File: src/rtl/design1_mon_pkg.sv
`default_nettype none
// ============================================================================
// Module   : design1_mon_pkg
// Brief    : Shared constants, FSM state encoding and netlist pin ordering
//            for the design1 toggle monitor.
// Revision : 1.0 - initial release
// ============================================================================
package design1_mon_pkg;

  // Netlist vector widths (14 primary inputs, 8 primary outputs).
  localparam int IN_W  = 14;
  localparam int OUT_W = 8;

  // Readback index bases: input bits first, then output bits.
  localparam int SEL_IN_BASE  = 0;
  localparam int SEL_OUT_BASE = IN_W;

  // Window control states.
  typedef enum logic [1:0] {
    IDLE  = 2'd0,
    ARMED = 2'd1,
    COUNT = 2'd2,
    DONE  = 2'd3
  } mon_state_e;

  // Bit position of each netlist primary input inside in_vec.
  typedef enum int {
    PIN_N2  = 0,  PIN_N4  = 1,  PIN_N12 = 2,  PIN_N18 = 3,
    PIN_N22 = 4,  PIN_N34 = 5,  PIN_N35 = 6,  PIN_N51 = 7,
    PIN_N57 = 8,  PIN_N67 = 9,  PIN_N72 = 10, PIN_N75 = 11,
    PIN_N78 = 12, PIN_N80 = 13
  } in_pin_e;

  // Bit position of each netlist primary output inside out_vec.
  typedef enum int {
    PIN_N6  = 0, PIN_N9  = 1, PIN_N42 = 2, PIN_N48 = 3,
    PIN_N56 = 4, PIN_N65 = 5, PIN_N68 = 6, PIN_N77 = 7
  } out_pin_e;

endpackage
`default_nettype wire

File: src/rtl/design1_toggle_monitor_cnt.sv
`default_nettype none
// ============================================================================
// Module   : toggle_cnt_sat
// Brief    : Single per-bit toggle counter; synchronous clear, saturating
//            increment (never wraps past all-ones).
// Revision : 1.0 - initial release
// ============================================================================
module toggle_cnt_sat #(
  parameter int CNT_W = 16
) (
  input  logic             clk,
  input  logic             rst,
  input  logic             clr,
  input  logic             inc,
  output logic [CNT_W-1:0] count
);

  logic [CNT_W-1:0] count_q;
  logic [CNT_W-1:0] count_d;

  // Clear has priority; increment stops once the counter is at all-ones.
  always_comb begin
    count_d = count_q;
    if (clr) begin
      count_d = '0;
    end else if (inc && (count_q != '1)) begin
      count_d = count_q + 1'b1;
    end
  end

  // Counter register.
  always_ff @(posedge clk or posedge rst) begin
    if (rst) begin
      count_q <= '0;
    end else begin
      count_q <= count_d;
    end
  end

  assign count = count_q;

endmodule
`default_nettype wire

File: src/rtl/design1_toggle_monitor.sv
`default_nettype none
// ============================================================================
// Module   : design1_toggle_monitor
// Brief    : Counts per-bit toggles of the design1 netlist inputs/outputs over
//            a window of WIN_LEN samples; indexed registered readback and a
//            saturating total of output-bit toggles.
// Revision : 1.0 - initial release
// ============================================================================
module design1_toggle_monitor
  import design1_mon_pkg::*;
#(
  parameter int CNT_W   = 16,
  parameter int WIN_LEN = 256
) (
  input  logic             clk,
  input  logic             rst,
  input  logic             start,
  input  logic [IN_W-1:0]  in_vec,
  input  logic [OUT_W-1:0] out_vec,
  input  logic             s_valid,
  output logic             s_ready,
  output logic             busy,
  output logic             done,
  input  logic [4:0]       rd_sel,
  output logic [CNT_W-1:0] rd_count,
  output logic [CNT_W+4:0] total_out_toggles
);

  localparam int NB     = IN_W + OUT_W;
  localparam int TOT_W  = CNT_W + 5;
  localparam int SCNT_W = 16;
  localparam int POP_W  = $clog2(OUT_W + 1);

  mon_state_e       state_q, state_d;
  logic [NB-1:0]    prev_q, prev_d;
  logic [SCNT_W-1:0] smp_cnt_q, smp_cnt_d;
  logic [TOT_W-1:0] total_q, total_d;
  logic [CNT_W-1:0] rd_count_q, rd_count_d;

  logic             accept;
  logic             count_accept;
  logic             clr_cnt;
  logic [NB-1:0]    diff;
  logic [NB-1:0]    tog_inc;
  logic [POP_W-1:0] out_pop;
  logic [TOT_W:0]   total_sum;
  logic [CNT_W-1:0] cnt_val [NB];

  // Handshake/status decode and per-sample difference against the previous sample.
  always_comb begin
    s_ready      = (state_q == ARMED) || (state_q == COUNT);
    busy         = s_ready;
    done         = (state_q == DONE);
    accept       = s_valid && s_ready;
    count_accept = accept && (state_q == COUNT);
    clr_cnt      = (state_q == IDLE) && start;
    diff         = {in_vec, out_vec} ^ prev_q;
    // Counter order matches rd_sel: input bits low, output bits high.
    tog_inc      = {diff[OUT_W-1:0], diff[NB-1:OUT_W]} & {NB{count_accept}};
  end

  // Window FSM: next state, reference sample and sample count.
  always_comb begin
    state_d   = state_q;
    prev_d    = prev_q;
    smp_cnt_d = smp_cnt_q;
    case (state_q)
      IDLE: begin
        if (start) state_d = ARMED;
      end
      ARMED: begin
        if (accept) begin
          prev_d    = {in_vec, out_vec};
          smp_cnt_d = SCNT_W'(1);
          state_d   = COUNT;
        end
      end
      COUNT: begin
        if (accept) begin
          prev_d    = {in_vec, out_vec};
          smp_cnt_d = smp_cnt_q + 1'b1;
          if ((smp_cnt_q + 1'b1) == SCNT_W'(WIN_LEN)) state_d = DONE;
        end
      end
      DONE: begin
        state_d = IDLE;
      end
      default: begin
        state_d = IDLE;
      end
    endcase
  end

  // Output-bit toggle popcount folded into the saturating total.
  always_comb begin
    out_pop = '0;
    for (int i = 0; i < OUT_W; i++) begin
      out_pop = out_pop + POP_W'(diff[i]);
    end
    total_sum = {1'b0, total_q} + (TOT_W + 1)'(out_pop);
    total_d   = total_q;
    if (clr_cnt) begin
      total_d = '0;
    end else if (count_accept) begin
      total_d = total_sum[TOT_W] ? '1 : total_sum[TOT_W-1:0];
    end
  end

  // Readback mux; indices beyond the last counter read zero.
  always_comb begin
    rd_count_d = '0;
    for (int k = 0; k < IN_W; k++) begin
      if (int'(rd_sel) == SEL_IN_BASE + k) rd_count_d = cnt_val[k];
    end
    for (int j = 0; j < OUT_W; j++) begin
      if (int'(rd_sel) == SEL_OUT_BASE + j) rd_count_d = cnt_val[IN_W + j];
    end
  end

  // State, reference sample, sample count, total and readback registers.
  always_ff @(posedge clk or posedge rst) begin
    if (rst) begin
      state_q    <= IDLE;
      prev_q     <= '0;
      smp_cnt_q  <= '0;
      total_q    <= '0;
      rd_count_q <= '0;
    end else begin
      state_q    <= state_d;
      prev_q     <= prev_d;
      smp_cnt_q  <= smp_cnt_d;
      total_q    <= total_d;
      rd_count_q <= rd_count_d;
    end
  end

  generate
    for (genvar k = 0; k < NB; k++) begin : g_cnt
      toggle_cnt_sat #(
        .CNT_W (CNT_W)
      ) u_cnt (
        .clk   (clk),
        .rst   (rst),
        .clr   (clr_cnt),
        .inc   (tog_inc[k]),
        .count (cnt_val[k])
      );
    end
  endgenerate

  assign rd_count          = rd_count_q;
  assign total_out_toggles = total_q;

endmodule
`default_nettype wire

File: config.mk
export PLATFORM = ihp-sg13g2
export DESIGN_NAME = design1_toggle_monitor
export DESIGN_NICKNAME = d
export VERILOG_FILES = /design/src/rtl/design1_mon_pkg.sv /design/src/rtl/design1_toggle_monitor_cnt.sv /design/src/rtl/design1_toggle_monitor.sv
export SDC_FILE = /design/constraint.sdc
export NUM_CORES = 1
export LEC_CHECK = 0
export ABC_CLOCK_PERIOD_IN_PS = 20500
export BUFFER_PORTS_ARGS = -buffer_cell sg13g2_buf_2
export CAP_MARGIN = 10
export CORE_ASPECT_RATIO = 0.6
export CORE_MARGIN = 35
export CORE_UTILIZATION = 38
export CTS_BUF_LIST = sg13g2_buf_16
export CTS_CLUSTER_DIAMETER = 40
export DETAILED_ROUTE_END_ITERATION = 12
export SLEW_MARGIN = 20
export SYNTH_ARGS = -nofsm -noshare
export SYNTH_HDL_FRONTEND = slang
export SYNTH_SLANG_ARGS = --single-unit
File: constraint.sdc
create_clock -name clk -period 20.5 [get_ports clk]
set_input_delay 6.15 -clock clk [delete_from_list [all_inputs] [get_ports clk]]
set_output_delay 6.15 -clock clk [all_outputs]
set_load 0.005 [all_outputs]
==> summary.log, run 1 <==
qor: worst_setup_path.rrSetupSlack 17.90 ns
qor: finish.n_antenna_cell 0
qor: power.power_leakage 4336 nW
qor: clock_network.cts.repair.resized 0
qor: timing.skew 0.01134 ns
qor: worst_setup_path.critPathBufInv 11
qor: placed_design.buffer_ports.inserted 70
qor: power.irDropWorstVdd 1358 uV
qor: worst_setup_path.crit_path_top_delay_cell sg13g2_buf_1
qor: floorplan.io_count 71
qor: timing.final_period_minus_worst_setup_slack 8.444 ns
qor: yosys.postSynthCellCount 2698
qor: floorplan.start_util 0.3870
qor: clock_network.maximum_level_of_the_cts_h_tree 4
qor: clock_network.cts.clk_slew.worst_paths 0.02 ns
qor: yosys.synth.ff_latch_count 429
qor: routing.totalWireLength 106300 um
qor: timing.maxSlewViolCount 0
qor: routing.drt-wirelength-per-cell 39.28 um
qor: timing.drv_fanout 1
qor: worst_setup_path.cp_max_fo 8
qor: grt.grt-ovfl-total 0
qor: worst_hold_path.min_from g_cnt[13].u_cnt.count[15]$_DFFE_PP0P_
qor: timing.clock.fmax 0.1184 GHz
qor: run_status.status finished with violations
qor: grt.gr-usage-all-layers 0.07961
qor: flow_run.timing.max_cap.violations 0
qor: yosys.yosysSeqAreaShare 0.4854
qor: timing.worst_pin_slew 0.6234 ns
qor: timing.setup_viol 0
qor: timing.worst_hold_slack 0.2988 ns
qor: routing.route.detailed.vias_per_inst 6.963
qor: worst_setup_path.cp_data_required_time 20.65 ns
qor: power.power_density 56.16 nW/um2
qor: worst_setup_path.slowest_delay 0.26 ns
qor: worst_setup_path.critical_path.top_delay_family buffers and inverters
qor: grt.grt_first_pass_wirelength 153900 um
qor: grt.first_global_vias 19360
qor: finish.highest_count_cells_in_the_layout_ignoring_fill_and_taps 460 x sg13g2_nor2_1, 429 x sg13g2_dfrbpq_1, 217 x sg13g2_xor2_1
qor: floorplan.core.rowCount 68
qor: floorplan.floorplan.die_area 167700 um2
qor: clock_network.clock_insertion_delay_at_the_later_pin_of_the_skew_report 0.33 ns
qor: yosys.synth.cell_area 43300 um2
qor: clock_network.cts_sink_count 429
qor: worst_setup_path.worstSetupStartpointType primary input
qor: yosys.yosys.cell_types.count 37
qor: worst_setup_path.timing.critical_path.arrival 8.59 ns
qor: finish.layout.cells.most_common sg13g2_nor2_1
qor: clock_network.cts_buffers 89
qor: worst_setup_path.crit_path_frequent_cell sg13g2_buf_1
qor: worst_setup_path.capturing_point_of_the_worst_reg2reg_path g_cnt[13].u_cnt.count[11]$_DFFE_PP0P_
qor: worst_setup_path.crit_path_cell_trace buf_2 -> inv_1 -> buf_1 -> buf_1 -> buf_1 -> buf_1 -> buf_1 -> buf_1 -> buf_1 -> buf_1 -> buf_1
qor: clock_network.max-clock-path-buffers 3
qor: clock_network.post-cts-setup-buffer-count 0
qor: floorplan.tap-cell-count 0
qor: yosys.mappedNetlistNets 2729
qor: floorplan.core_region_area 111900 um2
qor: routing.final_antenna_net_count 0
qor: clock_network.cts_tree done
qor: finish.layout-area-overhead-vs-synth 9.021%
qor: timing.relative_slew_margins 0.7514
qor: yosys.ys.warnings.count 1
qor: floorplan.floorplan.die.height 331.5 um
qor: run_status.violations max-fanout violations
qor: timing.hold_viol 0
qor: worst_hold_path.hold_class reg -> reg
qor: worst_setup_path.worstSetupPathType in -> async
qor: worst_setup_path.worst_setup_path_end_kind async pin
qor: floorplan.dieWidth 505.8 um
qor: grt.antenna_violations_before_repair 0
qor: routing.routed-via-count 18840
qor: routing.drc_marker_count_from_the_first_detailed_route_iteration 1430
qor: worst_setup_path.ff2ff_path_depth 10
qor: finish.num-nets-final 2686
qor: finish.drive_gt1_frac 0.08207
qor: routing.drt_first_pass_iters 5
qor: timing.setup_ws 12.06 ns
qor: timing.grt_setup_unrepaired no
qor: worst_setup_path.timing.critical_path.depth 11
qor: worst_hold_path.hold_depth 2
qor: yosys.avgSynthCellArea 16.05 um2
qor: grt.grt_start_max_net_pins 17
qor: clock_network.clockRootBuffer sg13g2_buf_16
qor: clock_network.hold_buffers 0
qor: placed_design.gp_routability_congestion 0.5824
qor: placed_design.dpl_worst_slack 11.71 ns
qor: routing.post-route-drc-count 0
qor: worst_hold_path.hold_crit_endpoint g_cnt[13].u_cnt.count[15]$_DFFE_PP0P_
qor: timing.setup_tns 0 ns
qor: worst_setup_path.regToRegStartpoint state_q[0]$_DFFE_PP0P_
qor: timing.min_period_over_period 0.4119
qor: placed_design.place.detailed.hpwl 85220 um
## kinds of logic after synthesis
kind of cell / count (synthesis) / synth area share
AO/OA/AOI/OAI: 268 / 0.06430
AND/OR/NAND/NOR: 1119 / 0.2228
flip-flops: 429 / 0.4854
buffers and inverters: 465 / 0.08306
multiplexers: 53 / 0.02242
XOR/XNOR: 364 / 0.1220
## power by group
part           internal (W)  switching [W]
clock              0.000760       0.000331
combinational      0.000115       0.000202
sequential          0.00120      0.0000365
total               0.00208       0.000569
## area by class of cell
type	count	area [um2]
Multi-Input combinational cell	1804	18690
Inverter	66	359.3
Clock inverter	35	284.9
Fill cell	6591	64690
Clock buffer	106	4808
Sequential cell	429	21020
Timing Repair Buffer	265	2050
## per-layer routing
layer   track usage  vias to the layer above  wire (um)
Metal1            -                     9172          -
Metal3       0.1499                      739      54000
Metal5     0.008673                        -       3720
Metal2       0.1568                     8802      44350
Metal4     0.002119                      123       4191
## synthesized netlist by cell type, drive strengths merged
cell	count	area (um2)
nor2	462	3360
dfrbpq	429	21020
buf	399	3237
xor2	217	3150
a22oi	173	1877
nand2	171	1256
xnor2	147	2134
nand4	132	1437
nand3	126	1143
inv	66	359.3
and2	57	517.1
a21oi	53	497.1
mux2	53	970.7
nor3	43	397.4
and4	40	586.1
o21ai	36	326.6
and3	29	368.3
nor2b	26	235.9
nor4	13	152.4
nand2b	11	99.79
or2	6	56.25
a221oi	4	58.06
a21o	2	25.40
nand3b	2	25.40
or3	1	12.70
## worst max path at each step
stage	from	end	slack [ns]
2_1_floorplan	rst	g_cnt[0].u_cnt.count[0]$_DFFE_PP0P_	6.93
3_3_place_gp	rst	g_cnt[15].u_cnt.count[13]$_DFFE_PP0P_	11.83
3_5_place_dp	rst	g_cnt[15].u_cnt.count[13]$_DFFE_PP0P_	11.71
4_1_cts	rst	g_cnt[15].u_cnt.count[10]$_DFFE_PP0P_	12.10
5_1_grt	rst	g_cnt[15].u_cnt.count[15]$_DFFE_PP0P_	11.90
6_report	rst	g_cnt[15].u_cnt.count[15]$_DFFE_PP0P_	12.06
## state kept, by name, summed over array words and instances (netlist names)
name	count
state_q	2
smp_cnt_q	16
total_out_toggles	21
g_cnt.u_cnt.count	352
rd_count	16
prev_q	22
## worst register-to-register path, stage by stage, from the launching register on
cell             delay [ns]
sg13g2_dfrbpq_1        0.20
sg13g2_buf_1           0.13
sg13g2_nor2b_1         0.22
sg13g2_and2_1          0.26
sg13g2_buf_1           0.21
sg13g2_buf_1           0.26
sg13g2_nand3_1         0.28
sg13g2_nor3_1          0.47
sg13g2_nand4_1         0.25
sg13g2_xor2_1          0.14
sg13g2_nor2_1          0.06
## stage by stage
| stage | util | std cells | cell area, um2 | total power (W) |
|---|---|---|---|---|
| final | 0.4219 | 2705 | 47210 | 0.002651 |
| after global routing | 0.4219 | 2705 | 47210 | 0.002715 |
| after floorplan | - | 2698 | 43300 | 0.001514 |
| after detailed placement | 0.3764 | 2564 | 42120 | 0.001559 |
| after CTS | 0.4219 | 2705 | 47210 | 0.002642 |
| after global placement | 0.3764 | 2564 | 42120 | 0.001547 |
Note: power is estimated with default switching activity, not from simulation.
==> run 2: changes to the inputs <==
ABC_AREA = 1   (was not set)
ABC_CLOCK_PERIOD_IN_PS = 8000   (was 20500)
clock period = 8 ns   (was 20.5 ns; I/O delays follow)
==> run 2 against run 1 <==
  * The flow still finishes with violations (max-fanout violations)
  * Synthesized area decreased by 5.5%
  * Non-clock buffer count decreased by 15
  * Largest cell class unchanged
  * Register-to-register slack got worse by 13 ns
  * Die area decreased by 4.5%
  * Global-route usage increased by 0.47 points
  * Highest routed layer unchanged
  * Flip-flop and latch count unchanged
  * Core utilization increased by 1.8 points
  * Total power increased to 2.9 times the previous value
  * Cell area decreased by 1.6%
  * Combinational power increased to 3.0 times the previous value
  * Synthesized cell count increased by 5.6%
  * Worst hold slack got worse by 0.015 ns
==> summary.log, run 2 <==
qor: run_status.status finished with violations
qor: run_status.violations max-fanout violations
qor: worst_setup_path.cp_max_fo 8 [unchanged]
qor: clock_network.clock_insertion_delay_at_the_later_pin_of_the_skew_report 0.33 ns [about the same]
qor: worst_setup_path.worst_setup_path_end_kind flop
qor: clock_network.cts_buffers 87 [-2.2%]
qor: floorplan.core.rowCount 66 [-2.9%]
qor: yosys.synth.area.mux_share 0.009308 [-0.01311]
qor: clock_network.cts_sink_count 429 [unchanged]
qor: finish.layout.cells.most_common sg13g2_nor2_1
qor: placed_design.buffer_ports.inserted 70 [unchanged]
qor: yosys.post_synth_main_area_contributors sg13g2_dfrbpq_1 51%, sg13g2_nor2_1 8.5%, sg13g2_nor3_1 7.5%
qor: placed_design.gp_routability_congestion 0.5915 [+1.6%]
qor: finish.highest_count_cells_in_the_layout_ignoring_fill_and_taps 480 x sg13g2_nor2_1, 429 x sg13g2_dfrbpq_1, 393 x sg13g2_inv_1
qor: yosys.yosysSeqAreaShare 0.5134 [+0.02803]
qor: yosys.avgSynthCellArea 14.37 um2 [-10%]
qor: grt.grt-ovfl-total 0 [unchanged]
qor: timing.skew 0.01412 ns [+0.002779 ns]
qor: power.irDropWorstVdd 6531 uV [+380%]
qor: floorplan.floorplan.die_area 160100 um2 [-4.5%]
qor: yosys.synthDominantCellAreaShare 0.5134 [+0.02803]
qor: worst_hold_path.hold_depth 2 [unchanged]
qor: timing.worst_hold_slack 0.2840 ns [-0.01483 ns]
qor: floorplan.start_util 0.3876 [+0.0006266]
qor: worst_setup_path.crit_path_frequent_cell sg13g2_nand2_2
qor: flow_run.timing.max_cap.violations 0 [unchanged]
qor: clock_network.cts.repair.resized 0 [unchanged]
qor: finish.layout-area-overhead-vs-synth 13.46%
qor: yosys.mappedNetlistNets 2879 [+5.5%]
qor: worst_setup_path.worstSetupStartpointType primary input
qor: worst_setup_path.slowest_delay 0.30 ns [+0.04 ns]
qor: finish.fillers 6320 [-4.1%]
qor: timing.grt_setup_unrepaired no
qor: clock_network.hold_buffers 0 [unchanged]
qor: yosys.synth.cell_area 40940 um2 [-5.5%]
qor: routing.post-route-drc-count 0 [unchanged]
qor: yosys.yosys.cell_count.top_type sg13g2_nor2_1
qor: routing.drc_marker_count_from_the_first_detailed_route_iteration 1167 [-18%]
qor: routing.routed-via-count 20060 [+6.5%]
qor: worst_setup_path.timing.critical_path.arrival 5.68 ns [-2.91 ns]
qor: clock_network.post-cts-setup-buffer-count 0 [unchanged]
qor: timing.setup_tns 0 ns [unchanged]
qor: floorplan.dieWidth 493.7 um [-2.4%]
qor: power.power_density 163.5 nW/um2 [+190%]
qor: worst_setup_path.crit_path_top_delay_cell sg13g2_nand4_1
qor: yosys.postSynthCellCount 2848 [+5.6%]
qor: worst_setup_path.ff2ff_path_depth 27 [+17]
qor: yosys.synth_comb_area_leader simple AND/OR/NAND/NOR gates
qor: grt.first_global_vias 20190 [+4.3%]
qor: timing.hold_viol 0 [unchanged]
qor: yosys.synth_ff_type sg13g2_dfrbpq_1
qor: floorplan.io_count 71 [unchanged]
qor: clock_network.cts.clk_slew.worst_paths 0.02 ns [about the same]
qor: yosys.ys_top_cells_by_count 480 x sg13g2_nor2_1, 429 x sg13g2_dfrbpq_1, 376 x sg13g2_inv_1
qor: routing.drt-wirelength-per-cell 34.94 um [-11%]
qor: clock_network.clockRootBuffer sg13g2_buf_16
qor: yosys.yosys.cell_types.count 34 [-8.1%]
qor: timing.maxSlewViolCount 0 [unchanged]
qor: yosys.simple_gate_area_share_of_the_yosys_netlist 0.3093 [+0.08645]
qor: routing.totalWireLength 107400 um [+1.1%]
qor: timing.drv_fanout 1 [unchanged]
qor: finish.layout.core_utilization 0.4398 [+0.01791]
qor: worst_setup_path.cp_data_required_time 8.21 ns [-12.44 ns]
qor: worst_hold_path.hold_class reg -> reg
qor: yosys.ys.warnings.count 1 [unchanged]
qor: timing.setup_viol 0 [unchanged]
qor: yosys.synth_top_area_cell sg13g2_dfrbpq_1
qor: floorplan.floorplan.die.height 324.2 um [-2.2%]
qor: power.power_leakage 3961 nW [-8.6%]
qor: floorplan.core_region_area 105600 um2 [-5.6%]
qor: clock_network.maximum_level_of_the_cts_h_tree 4 [unchanged]
qor: routing.route.detailed.vias_per_inst 6.527 [-6.3%]
qor: timing.min_period_over_period 0.6839
qor: routing.final_antenna_net_count 0 [unchanged]
qor: clock_network.cts_tree done
qor: placed_design.place.detailed.hpwl 87500 um [+2.7%]
qor: finish.drive_gt1_frac 0.07124 [-0.01083]
qor: grt.gr-usage-all-layers 0.08432 [+0.004702]
qor: timing.worst_pin_slew 0.5344 ns [-0.08903 ns]
qor: finish.num-nets-final 3050 [+14%]
qor: finish.largest_reg_flops 352 [unchanged]
qor: finish.n_antenna_cell 0 [unchanged]
qor: routing.drt_first_pass_iters 5 [unchanged]
qor: yosys.synth_compound_gate_area_share 0.07512 [+0.01082]
qor: grt.antenna_violations_before_repair 0 [unchanged]
qor: floorplan.tap-cell-count 0 [unchanged]
qor: worst_setup_path.worstSetupPathType in -> reg
qor: grt.grt_start_max_net_pins 17 [unchanged]
qor: grt.grt_first_pass_wirelength 154000 um [+0.11%]
qor: yosys.synth.ff_latch_count 429 [unchanged]
qor: clock_network.max-clock-path-buffers 3 [unchanged]
qor: timing.clock.fmax 0.1828 GHz
qor: timing.final_period_minus_worst_setup_slack 5.471 ns
qor: timing.relative_slew_margins 0.7869 [+0.03551]
qor: yosys.parity_gate_share_of_the_synthesized_area_counting_xor_and_xnor_cells 0.01028 [-0.1117]
## run 2: cell types whose count changed in the layout (fill, tap and decap cells not counted), moves of 36 or more
cell and delta:
sg13g2_a22oi_1 -60, sg13g2_nor2b_1 +54, sg13g2_nor3_1 +296, sg13g2_xor2_1 -203, sg13g2_and2_1 -37, sg13g2_nand4_1 -36
sg13g2_o21ai_1 +57, sg13g2_inv_1 +318, sg13g2_nand2_1 +162, sg13g2_xnor2_1 -132
## run 2: layout make-up
class,instances,area [um2],area share
flip-flops and latches,429,21020,0.4524
clock buffers,100,4536,0.09765
clock inverters,44,337.5,0.007265
repair buffers,250,1943,0.04183
multi-input cells,1871,16540,0.3561
inverters,380,2077,0.04472
## run 2: metrics by stage
stage | power (W) | cells | setup WS [ns] | cell area, um2
after floorplan | 0.004505 | 2848 | 1.760 | 40940
after global placement | 0.004899 | 2930 | 2.310 | 41580
after detailed placement | 0.004916 | 2930 | 2.187 | 41580
after CTS | 0.007574 | 3074 | 2.593 | 46450
after global routing | 0.007833 | 3074 | 2.138 | 46450
final | 0.007593 | 3074 | 2.529 | 46450
## run 2: cell families (layout without fill, tap and decap cells)
group / after synthesis / in the layout
buf+inv: 548 / 774
compound gates: 305 / 305
mux: 21 / 21
flops: 429 / 429
xor+xnor: 29 / 29
simple gates: 1516 / 1516
## run 2: power by group
part           internal, W  switching [W]
logic             0.000399       0.000547
registers          0.00356       0.000407
clock network      0.00184       0.000835
total              0.00580        0.00179
## run 2: worst paths after layout
path | startpoint | to | slack (ns)
setup / recovery | out_vec[0] | total_out_toggles[5]$_DFFE_PP0P_ | 2.53
hold / removal | smp_cnt_q[3]$_DFFE_PP0P_ | smp_cnt_q[3]$_DFFE_PP0P_ | 0.28
setup reg to reg | total_out_toggles[0]$_DFFE_PP0P_ | total_out_toggles[5]$_DFFE_PP0P_ | 4.44
hold reg to reg | smp_cnt_q[3]$_DFFE_PP0P_ | smp_cnt_q[3]$_DFFE_PP0P_ | 0.28
max in group asynchronous | rst | g_cnt[7].u_cnt.count[8]$_DFFE_PP0P_ | 4.08
min in group asynchronous | rst | g_cnt[1].u_cnt.count[14]$_DFFE_PP0P_ | 2.34
## run 2: worst max-delay path, delay by kind of cell
kind | cells | cell delay (ns)
xor gates and xnor gates | 1 | 0.12
and+or+nand+nor | 21 | 2.38
AOI/OAI and AO/OA | 2 | 0.27
buffers and inverters | 5 | 0.50
## run 2: routing by layer
metal	wire length (um)	part of all wire	GRT usage
Metal5	3005	0.028	0.007518
Metal3	57730	0.54	0.1692
Metal4	3917	0.036	0.001246
Metal2	42760	0.40	0.1565
==> run 3: changes to the inputs <==
ABC_CLOCK_PERIOD_IN_PS = 5100   (was 8000)
clock period = 5.1 ns   (was 8 ns; I/O delays follow)
==> run 3 against run 2 <==
  * The run still ends with max-fanout violations unresolved
  * Via count increased by 1.5%
  * Cell count increased by 0.20%
  * Global-route usage increased by 0.10 points
  * Combinational power increased by 59%
  * Largest power group unchanged
  * Clock power up 61%
  * Sequential power rose by 56%
  * Non-clock buffer count rose by 3
  * Setup slack got worse by 1.9 ns
  * Die area is the same
  * Worst hold slack better by 0.014 ns
  * Critical path depth shrank 4
  * Count of clock-buffer cells in the layout up 3
==> summary.log, run 3 (synthesis results as in run 2) <==
qor: finish.num-nets-final 3056 [+0.20%]
qor: timing.hold_viol 0 [unchanged]
qor: clock_network.cts.clk_slew.worst_paths 0.02 ns [about the same]
qor: finish.fillers 6318 [-0.032%]
qor: run_status.status finished with violations
qor: timing.drv_fanout 1 [unchanged]
qor: worst_setup_path.worstSetupPathType in -> reg
qor: routing.route.detailed.vias_per_inst 6.608 [+1.3%]
qor: grt.antenna_violations_before_repair 0 [unchanged]
qor: clock_network.post-cts-setup-buffer-count 0 [unchanged]
qor: worst_setup_path.timing.critical_path.arrival 4.73 ns [-0.95 ns]
qor: worst_setup_path.critical_path.top_delay_family simple AND/OR/NAND/NOR gates
qor: worst_setup_path.rrSetupSlack 1.64 ns [-2.80 ns]
qor: worst_setup_path.critPathBufInv 4 [-1]
qor: worst_setup_path.worstSetupStartpointType primary input
qor: routing.totalWireLength 108200 um [+0.77%]
qor: placed_design.gp_routability_congestion 0.6009 [+1.6%]
qor: timing.final_period_minus_worst_setup_slack 4.517 ns
qor: floorplan.floorplan.die_area 160100 um2 [unchanged]
qor: clock_network.cts_tree done
qor: finish.layout.cells.non_filler 3080 [+0.20%]
qor: power.power_leakage 3955 nW [-0.16%]
qor: clock_network.max-clock-path-buffers 3 [unchanged]
qor: worst_setup_path.cp_max_fo 8 [unchanged]
qor: grt.gr-usage-all-layers 0.08536 [+0.001044]
qor: floorplan.start_util 0.3876 [unchanged]
qor: worst_setup_path.crit_path_top_delay_cell sg13g2_nand3_1
qor: timing.clock.fmax 0.2214 GHz
qor: run_status.violations max-fanout violations
qor: floorplan.floorplan.die.height 324.2 um [unchanged]
qor: worst_hold_path.hold_class reg -> reg
qor: timing.setup_viol 0 [unchanged]
qor: finish.layout-area-overhead-vs-synth 13.98%
qor: grt.grt_start_max_net_pins 17 [unchanged]
qor: clock_network.clock_insertion_delay_at_the_later_pin_of_the_skew_report 0.33 ns [about the same]
qor: power.power_density 258.0 nW/um2 [+58%]
qor: timing.min_period_over_period 0.8857
qor: floorplan.core_region_area 105600 um2 [unchanged]
qor: routing.routed-via-count 20350 [+1.5%]
qor: routing.post-route-drc-count 0 [unchanged]
qor: grt.grt_first_pass_wirelength 155700 um [+1.1%]
qor: grt.first_global_vias 20440 [+1.2%]
qor: finish.layout.cells.most_common sg13g2_nor2_1
qor: clock_network.maximum_level_of_the_cts_h_tree 4 [unchanged]
qor: timing.grt_setup_unrepaired no
qor: floorplan.core.rowCount 66 [unchanged]
qor: routing.final_antenna_net_count 0 [unchanged]
qor: routing.drt-wirelength-per-cell 35.14 um [+0.57%]
qor: flow_run.timing.max_cap.violations 0 [unchanged]
qor: worst_setup_path.cp_data_required_time 5.31 ns [-2.90 ns]
qor: worst_setup_path.worst_setup_path_end_kind flop
qor: finish.largest_reg_flops 352 [unchanged]
qor: finish.n_antenna_cell 0 [unchanged]
qor: timing.worst_pin_slew 0.6461 ns [+0.1118 ns]
qor: timing.maxSlewViolCount 0 [unchanged]
qor: timing.worst_hold_slack 0.2979 ns [+0.01391 ns]
qor: clock_network.cts_buffers 90 [+3.4%]
qor: placed_design.buffer_ports.inserted 70 [unchanged]
qor: grt.grt-ovfl-total 0 [unchanged]
qor: floorplan.io_count 71 [unchanged]
qor: timing.relative_slew_margins 0.7423 [-0.04458]
qor: finish.highest_count_cells_in_the_layout_ignoring_fill_and_taps 480 x sg13g2_nor2_1, 429 x sg13g2_dfrbpq_1, 387 x sg13g2_inv_1
qor: worst_setup_path.slowest_delay 0.31 ns [about the same]
qor: clock_network.clockRootBuffer sg13g2_buf_16
qor: placed_design.dp_cells 2933 [+0.10%]
qor: timing.setup_tns 0 ns [unchanged]
qor: floorplan.dieWidth 493.7 um [unchanged]
qor: routing.drt_first_pass_iters 5 [unchanged]
qor: clock_network.cts.repair.resized 0 [unchanged]
qor: clock_network.hold_buffers 0 [unchanged]
qor: clock_network.cts_sink_count 429 [unchanged]
qor: finish.drive_gt1_frac 0.07695 [+0.005705]
qor: routing.drc_marker_count_from_the_first_detailed_route_iteration 1321 [+13%]
qor: floorplan.tap-cell-count 0 [unchanged]
qor: power.irDropWorstVdd 13660 uV [+110%]
qor: timing.skew 0.008583 ns [-0.005538 ns]
qor: placed_design.place.detailed.hpwl 87790 um [+0.33%]
==> run 3: cell count changes in the layout (fill, tap and decap cells not counted), sizes merged <==
cell,previous run,this run
buf,350,356
==> run 3: layout make-up <==
class | instances | area, um2 | area share
flip-flops and latches | 429 | 21020 | 0.4504
multi-input cells | 1871 | 16540 | 0.3545
clock buffers | 103 | 4672 | 0.1001
inverters | 380 | 2081 | 0.04460
repair buffers | 253 | 1981 | 0.04246
clock inverters | 44 | 370.1 | 0.007933
==> run 3: routing by layer <==
metal	routed length (um)	vias up	global-route usage	part of all wire
Metal1	-	10100	-	-
Metal2	42300	9422	0.1572	0.39
Metal3	58630	729	0.1734	0.54
Metal4	4366	104	0.001424	0.040
Metal5	2942	-	0.006405	0.027
==> run 3: path summary, 6_finish.rpt <==
kind / startpoint / to / depth (start not counted)
setup / recovery: out_vec[2] / total_out_toggles[4]$_DFFE_PP0P_ / 25
hold / removal: smp_cnt_q[3]$_DFFE_PP0P_ / smp_cnt_q[3]$_DFFE_PP0P_ / 2
setup reg to reg: total_out_toggles[0]$_DFFE_PP0P_ / total_out_toggles[4]$_DFFE_PP0P_ / 24
hold reg to reg: smp_cnt_q[3]$_DFFE_PP0P_ / smp_cnt_q[3]$_DFFE_PP0P_ / 2
max in group asynchronous: rst / g_cnt[11].u_cnt.count[2]$_DFFE_PP0P_ / 7
min in group asynchronous: rst / state_q[0]$_DFFE_PP0P_ / 2
==> run 3: per-stage QoR <==
step	util	power [W]	instance area, um2	worst slack [ns]
floorplan	-	0.007034	40940	1.117
global placement	0.3940	0.007687	41620	0.3902
detailed placement	0.3940	0.007705	41620	0.2799
CTS	0.4418	0.01201	46660	0.6632
global route	0.4418	0.01242	46660	0.3084
finish	0.4418	0.01204	46660	0.5829
==> run 3: worst min-delay path, stage by stage, from the launching register on <==
cell	delay, ns
sg13g2_dfrbpq_1	0.17
sg13g2_a21oi_1	0.06
sg13g2_nor2_1	0.03
==> run 3: power by group <==
part / internal [W] / switching [W]
logic: 0.000627 / 0.000873
clock network: 0.00298 / 0.00134
registers: 0.00558 / 0.000630
total: 0.00919 / 0.00284
